$ cat src/rtl/eeprom_prgm_seq_pkg.sv
// Shared definitions for the program-load sequencer: state encodings, bus width
// and the Moore decode of per-state control outputs.
package eeprom_prgm_seq_pkg;

  localparam int STATE_W = 3;
  localparam int BUS_W   = 8;

  typedef enum logic [STATE_W-1:0] {
    ST_IDLE     = 3'd0,
    ST_FETCH    = 3'd1,
    ST_SET_MAR  = 3'd2,
    ST_SET_DATA = 3'd3,
    ST_WAIT     = 3'd4,
    ST_FINISH   = 3'd5,
    ST_ERROR    = 3'd6
  } state_e;

  typedef struct packed {
    logic prgm;
    logic src_ready;
    logic bus_oe;
    logic we_mar;
    logic we_eeprom;
    logic busy;
    logic done;
  } ctrl_t;

  function automatic ctrl_t decode_ctrl(input state_e st);
    ctrl_t c;
    c = '0;
    case (st)
      ST_FETCH: begin
        c.prgm      = 1'b1;
        c.src_ready = 1'b1;
        c.busy      = 1'b1;
      end
      ST_SET_MAR: begin
        c.prgm   = 1'b1;
        c.bus_oe = 1'b1;
        c.we_mar = 1'b1;
        c.busy   = 1'b1;
      end
      ST_SET_DATA: begin
        c.prgm      = 1'b1;
        c.bus_oe    = 1'b1;
        c.we_eeprom = 1'b1;
        c.busy      = 1'b1;
      end
      ST_WAIT: begin
        c.prgm   = 1'b1;
        c.bus_oe = 1'b1;
        c.busy   = 1'b1;
      end
      ST_FINISH: begin
        c.prgm = 1'b1;
        c.done = 1'b1;
        c.busy = 1'b1;
      end
      default: c = '0;
    endcase
    return c;
  endfunction

endpackage

$ cat src/rtl/eeprom_prgm_seq_wait_timer.sv
// Loadable down-counter bounding the wait for EEPROM write completion.
// Saturates at zero; load has priority over decrement.
module eeprom_prgm_seq_wait_timer #(
  parameter int WR_TIMEOUT = 255
) (
  input  logic clk_i,
  input  logic rst_i,
  input  logic load_i,
  input  logic dec_i,
  output logic zero_o
);

  localparam int CNT_W = (WR_TIMEOUT < 1) ? 1 : $clog2(WR_TIMEOUT + 1);
  localparam logic [CNT_W-1:0] LOAD_VAL = CNT_W'(WR_TIMEOUT);

  logic [CNT_W-1:0] cnt_q, cnt_d;

  always_comb begin
    cnt_d = cnt_q;
    if (load_i) begin
      cnt_d = LOAD_VAL;
    end else if (dec_i && (cnt_q != '0)) begin
      cnt_d = cnt_q - CNT_W'(1);
    end
  end

  always_ff @(posedge clk_i or posedge rst_i) begin
    if (rst_i) begin
      cnt_q <= '0;
    end else begin
      cnt_q <= cnt_d;
    end
  end

  assign zero_o = (cnt_q == '0);

endmodule

$ cat src/rtl/eeprom_prgm_seq.sv
// Program-load sequencer: streams source words into program EEPROM via the shared
// bus, strobing MAR then EEPROM per word and waiting (bounded) for write completion.
module eeprom_prgm_seq
  import eeprom_prgm_seq_pkg::*;
#(
  parameter int ADDR_W     = 4,
  parameter int DATA_W     = BUS_W,
  parameter int WR_TIMEOUT = 255
) (
  input  logic              clk_i,
  input  logic              clr_i,
  input  logic              start_i,
  input  logic              abort_i,
  input  logic [ADDR_W-1:0] last_addr_i,
  input  logic              src_valid_i,
  input  logic [DATA_W-1:0] src_data_i,
  output logic              src_ready_o,
  input  logic              ee_done_i,
  output logic              prgm_o,
  output logic              bus_oe_o,
  output logic [DATA_W-1:0] bus_out_o,
  output logic              we_mar_o,
  output logic              we_eeprom_o,
  output logic [ADDR_W-1:0] addr_o,
  output logic              busy_o,
  output logic              done_o,
  output logic              err_o
);

  state_e              state_q, state_d;
  logic [ADDR_W-1:0]   addr_q, addr_d;
  logic [ADDR_W-1:0]   last_q, last_d;
  logic [DATA_W-1:0]   data_q, data_d;
  logic                err_q, err_d;
  ctrl_t               ctrl_q;
  logic [DATA_W-1:0]   bus_q, bus_d;
  logic                active;
  logic                tmr_load, tmr_dec, tmr_zero;

  assign active = (state_q != ST_IDLE) && (state_q != ST_ERROR);

  // Abort overrides everything while a session is running.
  always_comb begin
    state_d = state_q;
    addr_d  = addr_q;
    last_d  = last_q;
    data_d  = data_q;
    err_d   = err_q;
    if (active && abort_i) begin
      state_d = ST_IDLE;
      addr_d  = '0;
    end else begin
      case (state_q)
        ST_IDLE, ST_ERROR: begin
          if (start_i && !abort_i) begin
            state_d = ST_FETCH;
            addr_d  = '0;
            last_d  = last_addr_i;
            err_d   = 1'b0;
          end
        end
        ST_FETCH: begin
          if (src_valid_i) begin
            data_d  = src_data_i;
            state_d = ST_SET_MAR;
          end
        end
        ST_SET_MAR:  state_d = ST_SET_DATA;
        ST_SET_DATA: state_d = ST_WAIT;
        ST_WAIT: begin
          if (ee_done_i) begin
            if (addr_q == last_q) begin
              state_d = ST_FINISH;
            end else begin
              addr_d  = addr_q + ADDR_W'(1);
              state_d = ST_FETCH;
            end
          end else if (tmr_zero) begin
            state_d = ST_ERROR;
            err_d   = 1'b1;
          end
        end
        ST_FINISH: begin
          state_d = ST_IDLE;
          addr_d  = '0;
        end
        default: state_d = ST_IDLE;
      endcase
    end
  end

  always_comb begin
    case (state_d)
      ST_SET_MAR:           bus_d = DATA_W'(addr_d);
      ST_SET_DATA, ST_WAIT: bus_d = data_d;
      default:              bus_d = '0;
    endcase
  end

  assign tmr_load = (state_q == ST_SET_DATA) && !abort_i;
  assign tmr_dec  = (state_q == ST_WAIT) && !ee_done_i && !abort_i;

  eeprom_prgm_seq_wait_timer #(
    .WR_TIMEOUT(WR_TIMEOUT)
  ) u_wait_timer (
    .clk_i  (clk_i),
    .rst_i  (clr_i),
    .load_i (tmr_load),
    .dec_i  (tmr_dec),
    .zero_o (tmr_zero)
  );

  // Outputs are registered from the next-state decode so they track state_q exactly.
  always_ff @(posedge clk_i or posedge clr_i) begin
    if (clr_i) begin
      state_q <= ST_IDLE;
      addr_q  <= '0;
      last_q  <= '0;
      data_q  <= '0;
      err_q   <= 1'b0;
      ctrl_q  <= '0;
      bus_q   <= '0;
    end else begin
      state_q <= state_d;
      addr_q  <= addr_d;
      last_q  <= last_d;
      data_q  <= data_d;
      err_q   <= err_d;
      ctrl_q  <= decode_ctrl(state_d);
      bus_q   <= bus_d;
    end
  end

  assign prgm_o      = ctrl_q.prgm;
  assign src_ready_o = ctrl_q.src_ready;
  assign bus_oe_o    = ctrl_q.bus_oe;
  assign we_mar_o    = ctrl_q.we_mar;
  assign we_eeprom_o = ctrl_q.we_eeprom;
  assign busy_o      = ctrl_q.busy;
  assign done_o      = ctrl_q.done;
  assign bus_out_o   = bus_q;
  assign addr_o      = addr_q;
  assign err_o       = err_q;

endmodule

$ cat config.mk
export PLATFORM = asap7
export DESIGN_NAME = eeprom_prgm_seq
export DESIGN_NICKNAME = d
export VERILOG_FILES = /design/src/rtl/eeprom_prgm_seq_pkg.sv /design/src/rtl/eeprom_prgm_seq_wait_timer.sv /design/src/rtl/eeprom_prgm_seq.sv
export SDC_FILE = /design/constraint.sdc
export NUM_CORES = 1
export LEC_CHECK = 0
export BUFFER_PORTS_ARGS = -buffer_cell BUFx4_ASAP7_75t_R
export CAP_MARGIN = 20
export CORE_MARGIN = 1
export CORE_UTILIZATION = 50
export CORNER = WC
export CTS_CLUSTER_SIZE = 14
export DETAILED_ROUTE_END_ITERATION = 6
export GPL_TIMING_DRIVEN = 0
export PLACE_DENSITY = 0.84
export RECOVER_POWER = 25
export SKIP_LAST_GASP = 1
export SYNTH_ARGS = -nofsm -noshare
export SYNTH_HDL_FRONTEND = slang
export SYNTH_SLANG_ARGS = --single-unit
$ cat constraint.sdc
# times in ps, capacitances in fF
create_clock -name clk_i -period 520 [get_ports clk_i]
set_input_delay 52 -clock clk_i [delete_from_list [all_inputs] [get_ports clk_i]]
set_output_delay 52 -clock clk_i [all_outputs]
set_load 5 [all_outputs]
Yosys cells after proc, flatten, opt, wreduce, memory -nomap -nowiden --
Cells that the tools add are included.
Storage, ports and cells: register bits after elaboration 42, bits of input ports 18, output and inout port bits 20, logic and storage cells 81
Cells by class: add/sub/neg operators 2, equality and inequality tests 16, mux-type cells 28, bitwise logic cells 1, reductions and logical operators 21
Operator list (number):
- 8-bit 2-to-1 mux | 5
- 3-bit 2-to-1 mux | 6
- 4-bit 2-to-1 mux | 4
- 8-bit case mux with 2 select lines | 1
- 3-bit equality test (second input constant) | 5
- 3-bit case mux with 5 select lines | 1
- 3-bit by 2-bit equality test with 1-bit output (second input constant) | 4
- 4-bit case mux with 3 select lines | 1
- 1-bit 2-to-1 mux | 9
- 8-bit zero test | 1
- 8-bit nonzero test | 1
- 8-bit by 1-bit subtractor with 8-bit output (second input constant) | 1
- 1-bit logical AND | 7
- 3-bit by 1-bit equality test with 1-bit output (second input constant) | 2
- 2-bit != test (second input constant) | 3
- 5-bit AND reduction | 1
- 5-bit OR reduction | 1
- 4-bit by 1-bit adder with 4-bit output (second input constant) | 1
- 4-bit equality test | 1
- 2-bit nonzero test | 2
- 2-bit OR reduction | 2
- 3-bit zero test | 1
- 3-bit != test (second input constant) | 1
- 3-bit AND reduction | 1
- other kinds (5) | 6

Longest topological paths before layout --
Gate-level depths: netlist of run 1.
depth after elaboration 8, gate-level depth with buffers 9, mapped depth without buffers 6

Cells and area by module --
A second synthesis of run 1 with hierarchy kept.
Unflattened totals: cells, all modules 214, area, all modules 31.391 µm²
Modules (own cells, without submodules):
- eeprom_prgm_seq | times used 1, cells an instance 167, area each 24.699 µm², seq. area each 12.889 µm²
- eeprom_prgm_seq_wait_timer | times used 1, cells an instance 47, area each 6.692 µm², seq. area each 3.033 µm²

Worst setup path after synthesis of run 1 --
OpenSTA, ideal clock, no wires.
path kind flip-flop to flip-flop, start register state_q[2], end register bus_q[3] (netlist: bus_out_o[3]), setup time 33.0 ps, arrival time 415.4 ps, data required time 487.0 ps, path slack 71.6 ps, cell stages (with the launch flop) 9, buffers on the path 2, period minus slack after synthesis 448.4 ps, cell sequence DFFASRHQNx1 -> BUFx6f -> INVx1 -> AND3x1 -> AND4x1 -> OR3x1 -> AO21x2 -> AO32x1 -> BUFx3
On the way: word-level cells in the longest chain between the ends 7, elaborated cells between the ends (all ways) 27, those cells by class 10 x eq/ne; 11 x mux; 6 x reduce/logical
RTL lines:
- from (decl) | line eeprom_prgm_seq.sv:30 | state_e state_q, state_d;
- from (signal assigned) | line eeprom_prgm_seq.sv:124 | state_q <= state_d;
- 3-bit equality test (tied with other cells) | line eeprom_prgm_seq.sv:53 | case (state_q)
- 2-bit OR reduction (tied with other cells) | line eeprom_prgm_seq.sv:53
- 3-bit case mux with 5 select lines / 1-bit logical AND (equally long branches) | line eeprom_prgm_seq.sv:53, eeprom_prgm_seq.sv:49
- 3-bit 2-to-1 mux | line eeprom_prgm_seq.sv:49 | if (active && abort_i) begin
- 3-bit equality test / 3-bit by 2-bit equality test with 1-bit output (equally long branches) | line eeprom_prgm_seq.sv:93 | case (state_d)
- 2-bit OR reduction | line eeprom_prgm_seq.sv:93
- 8-bit case mux with 2 select lines * | line eeprom_prgm_seq.sv:93
- net bus_d[3] | line eeprom_prgm_seq.sv:36 | logic [DATA_W-1:0] bus_q, bus_d;
- to (signal assigned) | line eeprom_prgm_seq.sv:130 | bus_q <= bus_d;
- to (decl) | line eeprom_prgm_seq.sv:36
The timed path passes the listed nets; every way through them passes the cells marked *. A chain may end at the register's enable or synchronous reset.

Final worst setup path of run 1 --
Ends and elaborated chain as after synthesis.

==> results_dict.tcl, run 1 <==
set metrics [dict create \
    status "finished clean" \
    tns_ps 0 \
    finalCritPeriodShare 0.965 \
    critPathLaunchType "register" \
    yosysWarnings 1 \
    gp_congestion 0.534 \
    yosys.area.top_type "DFFASRHQNx1" \
    required_ps 580 \
    cts_max_level 2 \
    nNetsFinal 322 \
    yosys_most_used_dff "DFFASRHQNx1" \
    grt_max_degree 23 \
    synth_seq_cells 42 \
    start_util 0.524 \
    io_pins 38 \
    pwr-share-clk 0.145 \
    critPathCaptureType "register" \
    netlist_instances 203 \
    hold_violations 0 \
    intPower_uw 166 \
    ant_nets 0 \
    synth-seq-area-share 0.513 \
    die_y_microns 9.88 \
    maxSlewViolCount 0 \
    clk_pin_slew_ps 68 \
    fin_area_sq_um 40.1 \
    area_growth_pct 29.1 \
    syn_area_sq_um 31.0 \
    fmax_mhz 1990 \
    ys_types 34 \
    pwr_density_cell_nw_per_um2 6610 \
    diodes 0 \
    insertion_delay_ps 86 \
    fp-row-count 28 \
    drt-initial-drc-count 41 \
    cts_buffers 5 \
    synth_top_area_frac 0.513 \
    dieArea_sq_um 97.6 \
    firstDrtPassIters 3 \
    cts.sinks 42 \
    period_needed_ps 502 \
    grt_setup_unrepaired "false" \
    place_area_sq_um 38.8 \
    grt.overflow.total 0 \
    cts.repair.resized 0 \
    synth_top_cells_by_area "DFFASRHQNx1 (51%), NAND2x1 (4.2%), AO21x1 (3.7%), INVx1 (3.7%), XOR2x2 (3.6%)" \
    swShare 0.370 \
    power_frac_comb 0.471 \
    drv_cap 0 \
    power_switching_uw 98.0 \
    die_w_microns 9.88 \
    track_usage 0.0674 \
    worstPathMaxFanout 9 \
    finalWirelength_microns 513 \
    holdCritPathClass "primary input to asynchronous set/reset pin" \
    via_per_inst 5.71 \
    yosys-top-cells-count "DFFASRHQNx1 (42), INVx1 (26), NAND2x1 (15), AO21x1 (13)" \
    setup_viol 0 \
    cts_tree "done" \
    yosysMostFrequentCell "DFFASRHQNx1" \
    io_buffer_count 37 \
    vdd_drop_max_uv 1790 \
    dp_hpwl_microns 387 \
    wl_m4_microns 44 \
    tightest_slew_ps 143 \
    clockBufferDepth 2 \
    cts-root-buf "BUFx2" \
    m2_length_microns 201 \
    core_sq_um 59.2 \
    async_flop_share 1.00 \
    grt_pass1_wl_microns 858 \
    drc 0 \
    dr_wl_m3_microns 252 \
    grt_pass1_vias 1970 \
    drive_gt1_frac 0.387 \
    seq_power_share 0.384 \
    p_leak_uw 0.467 \
    slew_headroom 0.553 \
    cp.arrival_ps 562 \
    fin_skew_ps 9.79 \
    critPathKind "register to register" \
    via_count 2060 \
    avgSynthCellArea_sq_um 0.153 \
    routedWlPerCell_microns 1.42 \
]
==> registers in the layout (all words and copies together), names as in the netlist <==
| register | count |
|---|---|
| bus_oe_o | 1 |
| src_ready_o | 1 |
| busy_o | 1 |
| err_o | 1 |
| we_eeprom_o | 1 |
| addr_o | 4 |
| last_q | 4 |
| bus_out_o | 8 |
| data_q | 8 |
| done_o | 1 |
| we_mar_o | 1 |
| u_wait_timer.cnt_q | 8 |
| state_q | 3 |
==> layout by cell type (no fill, tap or decap), types with 3 or more instances in the layout <==
cell / count
OA21x2: 8
DFFASRHQNx1: 42
AND3x1: 12
BUFx4: 37
XNOR2x2: 3
BUFx3: 3
AO21x1: 13
OAI21x1: 4
OA211x2: 5
AND4x1: 5
OR3x1: 6
NOR2x1: 12
AO32x1: 3
XOR2x2: 7
AND2x2: 9
INVx1: 26
TIEHIx1: 42
BUFx6f: 5
BUFx2: 26
NAND2x1: 15
==> final cells by class <==
type	count	area, sq um
Fill cell	309	19.1
Sequential cell	42	15.9
Multi-Input combinational cell	119	12.2
Timing Repair Buffer	53	4.94
Tie cell	42	1.84
Tap cell	56	1.63
Buffer	14	1.62
Inverter	27	1.21
Clock buffer	5	0.365
Clock inverter	3	0.306
==> power by group through the flow <==
stage | clock network [uW] | registers [uW] | logic (uW)
detailed placement | 0 | 104 | 124
global route | 41.0 | 103 | 130
floorplan | 0 | 103 | 99.9
CTS | 38.9 | 102 | 125
finish | 38.5 | 102 | 125
global placement | 0 | 104 | 122
==> cells by family after synthesis <==
group / Yosys count / share of synthesized area
other: 1 / 0.00141
adders and majority gates: 1 / 0.00423
and+or+nand+nor: 69 / 0.206
buffers and inverters: 41 / 0.0911
xor gates and xnor gates: 11 / 0.0573
DFF: 42 / 0.513
AOI/OAI and AO/OA: 38 / 0.127
==> critical path, cell delays in order (launching register included) <==
cell and delay [ps]:
DFFASRHQNx1 105, BUFx6f 40, INVx1 34, AND3x1 62
AND4x1 67, OR3x1 40, AO21x2 54, AO32x1 47
BUFx3 26
==> metrics by stage <==
stage               setup WS (ps)  utilization  hold WS (ps)  instances  total power [uW]
CTS                          17.0        0.676         0.344        355               266
global placement             34.1        0.646          82.4        337               226
finish                       18.2        0.677          21.2        361               265
detailed placement           32.0        0.655          74.7        339               228
floorplan                    71.6            -          64.9        244               203
global route                 1.32        0.677          16.9        361               274
==> timing repair <==
item	CTS	global route
hold endpoints to repair	8	6
setup endpoints to repair	0	0
setup buffers	0	0
hold buffers	8	6
==> layer usage <==
layer	GRT usage	part of all wire	vias to the layer above
M6	0	0	0
M1	-	-	816
M4	0.0269	0.086	16
M7	0	0	-
M3	0.137	0.49	102
M5	0.0185	0.027	0
M2	0.147	0.39	1126
==> final timing paths <==
check	slack [ps]	cells after the start	endpoint	start
setup / recovery	18	8	bus_out_o[3]	state_q[2]
hold / removal	21	4	bus_out_o[5]	clr_i
setup reg to reg	18	8	bus_out_o[3]	state_q[2]
hold reg to reg	80	1	u_wait_timer.cnt_q[7]	u_wait_timer.cnt_q[7]
max in group asynchronous	373	5	addr_o[3]	clr_i
min in group clk_i	25	3	last_q[3]	last_addr_i[3]
Note: power is estimated with default switching activity, not from simulation.
==> run 2, diff against run 1 <==
Settings changed: PLACE_DENSITY 0.84 to 0.73.
==> run 2 against run 1 <==
- cell count decreased by 3.9%
- die area unchanged
- worst hold slack got worse by 14 ps
- largest cell class unchanged
==> results_dict.tcl, run 2 (synthesis gave the netlist of run 1 again) <==
set metrics [dict create \
    status "finished clean" \
    cts_buffers 5 \
    diodes 0 \
    fp-row-count 28 \
    grt_pass1_wl_microns 821 \
    fillers 348 \
    cts-root-buf "BUFx2" \
    placed_cells 339 \
    insertion_delay_ps 80 \
    clk_pin_slew_ps 57 \
    critPathLaunchType "register" \
    grt_pass1_vias 1878 \
    slew_headroom 0.589 \
    drt-initial-drc-count 20 \
    finalCritPeriodShare 0.954 \
    cp.arrival_ps 551 \
    die_y_microns 9.88 \
    cts_max_level 2 \
    grt.overflow.total 0 \
    cts.sinks 42 \
    layout.cells.non_filler 347 \
    multiInputGateArea_sq_um 12.2 \
    critPathKind "register to register" \
    firstDrtPassIters 2 \
    period_needed_ps 496 \
    drv_cap 0 \
    tns_ps 0 \
    grt_setup_unrepaired "false" \
    dr_wl_m3_microns 254 \
    start_util 0.524 \
    critPathCaptureType "register" \
    gp_congestion 0.510 \
    dp_hpwl_microns 391 \
    m2_length_microns 188 \
    io_buffer_count 37 \
    die_w_microns 9.88 \
    clockBufferDepth 2 \
    grt_max_degree 21 \
    pwr_density_cell_nw_per_um2 6840 \
    setup_viol 0 \
    tightest_slew_ps 132 \
    finalWirelength_microns 505 \
    fin_skew_ps 8.07 \
    dieArea_sq_um 97.6 \
    hold_violations 0 \
    drc 0 \
    required_ps 574 \
    track_usage 0.0652 \
    seq_area_sq_um 15.9 \
    maxSlewViolCount 0 \
    drive_gt1_frac 0.357 \
    cts_setup_buffers 0 \
    wl_m4_microns 47 \
    io_pins 38 \
    vdd_drop_max_uv 1460 \
    layout_common_cells "DFFASRHQNx1 (42), TIEHIx1 (42), BUFx4 (37)" \
    via_per_inst 5.80 \
    holdCritPathClass "primary input to register" \
    nNetsFinal 309 \
    worstPathMaxFanout 9 \
    ant_nets 0 \
    area_growth_pct 26.4 \
    routedWlPerCell_microns 1.46 \
    core_sq_um 59.2 \
    fmax_mhz 2020 \
    cts_tree "done" \
    via_count 2012 \
    p_leak_uw 0.458 \
]
==> run 2: changes by cell type in the layout (fill, tap and decap cells not counted), sizes merged <==
cell,before,now
BUF,72,61
INV,30,27
==> run 2: metal layers <==
metal / share of wire / global-route usage / up-vias
M2: 0.37 / 0.139 / 1103
M1: - / - / 789
M5: 0.030 / 0.0198 / 0
M7: 0 / 0 / -
M6: 0 / 0 / 0
M4: 0.093 / 0.0252 / 19
M3: 0.50 / 0.134 / 101
==> run 2: worst paths after layout <==
path	start	slack, ps	cells after the start	end
max in group asynchronous	clr_i	383	4	state_q[1]
min reg2reg	u_wait_timer.cnt_q[7]	82	1	u_wait_timer.cnt_q[7]
max	state_q[2]	24	8	bus_out_o[0]
min in group asynchronous	clr_i	10	3	bus_out_o[5]
min	last_addr_i[1]	7	2	last_q[1]
max reg2reg	state_q[2]	24	8	bus_out_o[0]
==> run 2: critical path, stage by stage, from the launching register on <==
cell         delay [ps]
DFFASRHQNx1         103
BUFx6f               40
INVx1                34
AND3x1               62
AND4x1               67
OR3x1                39
AO21x2               54
AO32x1               47
BUFx3                25
==> run 2: what timing repair did <==
item / in CTS / in global routing
hold buffers: 1 / 0
resized for setup: 0 / 0
hold endpoints to repair: 4 / 0
==> run 2: where the power goes <==
group          switching, uW  total, uW  internal (uW)
clock                   23.3       43.7           20.4
combinational           59.7        123           63.5
sequential              10.3        101           91.0
==> run 2: layout make-up <==
type | count | share of cell area
Buffer | 14 | 0.0412
Multi-Input combinational cell | 119 | 0.312
Clock buffer | 7 | 0.0197
Timing Repair Buffer | 40 | 0.102
Inverter | 27 | 0.0308
Tap cell | 56 | 0.0416
Tie cell | 42 | 0.0468
Sequential cell | 42 | 0.406
==> run 2: stage by stage <==
step                area (sq um)  total power, uW   util  setup WS [ps]  hold WS (ps)
floorplan                   32.8              203      -           71.6          64.9
global placement            38.2              226  0.646           33.2          82.3
detailed placement          38.8              228  0.655           33.7          77.3
CTS                         39.6              270  0.669           21.3          5.05
global route                39.2              278  0.663           6.00          2.23
finish                      39.2              269  0.663           23.7          6.82
==> run 3, diff against run 2 <==
Settings changed: CORE_UTILIZATION 50 to 45, PLACE_DENSITY 0.73 to 0.67.
==> run 3 against run 2 <==
- flip-flop and latch count stayed put
- register-to-register slack hardly changed
- global-route usage is 0.33 points lower
- highest routed layer unchanged
- combinational power hardly changed
==> results_dict.tcl, run 3 (synthesis gave the netlist of run 1 again) <==
set metrics [dict create \
    p_leak_uw 0.461 \
    vdd_drop_max_uv 1520 \
    die_y_microns 10.3 \
    fp-row-count 30 \
    diodes 0 \
    io_buffer_count 37 \
    required_ps 574 \
    cts-root-buf "BUFx2" \
    hold_violations 0 \
    drive_gt1_frac 0.367 \
    drc 0 \
    clockBufferDepth 2 \
    rrSetupSlack_ps 22 \
    setup_viol 0 \
    critPathLaunchType "register" \
    insertion_delay_ps 80 \
    track_usage 0.0618 \
    cts_tree "done" \
    worstPathMaxFanout 9 \
    via_count 2029 \
    slew_headroom 0.559 \
    nNetsFinal 312 \
    min-delay-start "last_addr_i[0]" \
    routedWlPerCell_microns 1.42 \
    fmax_mhz 2010 \
    critPathKind "register to register" \
    firstDrtPassIters 2 \
    drv_cap 0 \
    period_needed_ps 498 \
    holdCritPathClass "primary input to register" \
    drt-initial-drc-count 45 \
    hold_end "last_q[0]" \
    cts_buffers 5 \
    grt.overflow.total 0 \
    post-place-ws_ps 26.5 \
    r2r_cells 8 \
    whs_path_depth 2 \
    grt_setup_unrepaired "false" \
    post-route-util 0.592 \
    via_per_inst 5.73 \
    fillers 369 \
    cts_setup_buffers 0 \
    cp_slowest_cell "DFFASRHQNx1" \
    start_util 0.464 \
    cts_max_level 2 \
    tightest_slew_ps 141 \
    layout.cells.non_filler 354 \
    grt_pass1_vias 1872 \
    gp_congestion 0.512 \
    rr_startpoint "state_q[2]" \
    area_growth_pct 27.5 \
    reg2reg_to "bus_out_o[0]" \
    die_w_microns 10.3 \
    setup_ws_ps 22.4 \
    maxSlewViolCount 0 \
    ant_nets 0 \
    layout_common_cells "DFFASRHQNx1 (42), TIEHIx1 (42), BUFx4 (37)" \
    cp.arrival_ps 552 \
    fin_skew_ps 7.16 \
    worst_path_largest_cell_delay_ps 104 \
    cts.sinks 42 \
    finalCritPeriodShare 0.957 \
    critPathCaptureType "register" \
    finalPower_uw 268 \
    pwr_density_cell_nw_per_um2 6780 \
    status "finished clean" \
    dp_hpwl_microns 393 \
    dieArea_sq_um 106 \
    grt_pass1_wl_microns 853 \
    placed_cells 343 \
    grt_max_degree 22 \
    clk_pin_slew_ps 56 \
    core_sq_um 66.9 \
    finalWirelength_microns 503 \
    path_cells "BUFx6f, INVx1, AND3x2, AND4x1, OR3x1, AO21x2, AO32x1, BUFx3" \
    io_pins 38 \
    tns_ps 0 \
]
[run 3: cell count changes in the layout (fill, tap and decap cells not counted)]
cell / previous run / this run
BUFx2: 13 / 16
AND3x1: 12 / 11
AND3x2: 0 / 1
[run 3: metal layers]
metal	global-route usage	routed length, microns	vias up
M2	0.144	207	1118
M3	0.117	237	95
M6	0	0	0
M7	0	0	-
M1	-	-	795
M5	0.0191	14	0
M4	0.0240	43	21
[run 3: worst max-delay path: cells and delay by family, from the launching register on]
| family | cells | cell delay, ps |
|---|---|---|
| AO/OA/AOI/OAI | 2 | 101 |
| buffers and inverters | 3 | 100 |
| flip-flops | 1 | 104 |
| AND/OR/NAND/NOR | 3 | 163 |
[run 3: power breakdown]
part | switching (uW) | internal (uW) | total (uW)
logic | 59.5 | 63.8 | 124
registers | 10.4 | 91.0 | 101
clock network | 23.0 | 20.3 | 43.4
[run 3: how the worst max path moves through the flow]
stage,start,end
floorplan,state_q[2],bus_out_o[3]
detailed placement,state_q[2],bus_out_o[0]
global route,state_q[2],bus_out_o[3]
global placement,state_q[2],bus_out_o[0]
CTS,state_q[2],bus_out_o[3]
finish,state_q[2],bus_out_o[0]
[run 3: layout make-up]
cell class              instances  area [sq um]  area share
well taps                      60          1.75      0.0442
flip-flops and latches         42          15.9       0.402
multi-input cells             119          12.3       0.310
clock buffers                   7         0.773      0.0195
plain buffers                  14          1.62      0.0409
tie cells                      42          1.84      0.0464
repair buffers                 43          4.21       0.106
inverters                      27          1.21      0.0306
[run 3: repair_timing]
action | CTS | global route
endpoints found under the setup margin | 0 | 2
gates resized for setup | 0 | 1
hold buffers | 1 | 3
endpoints found under the hold margin | 8 | 3
[run 3: per-stage QoR]
step | hold WS, ps | area (sq um)
floorplan | 64.9 | 32.8
global placement | 82.4 | 38.4
detailed placement | 85.7 | 38.8
CTS | 6.15 | 39.6
global route | 0.102 | 39.6
finish | 7.42 | 39.6
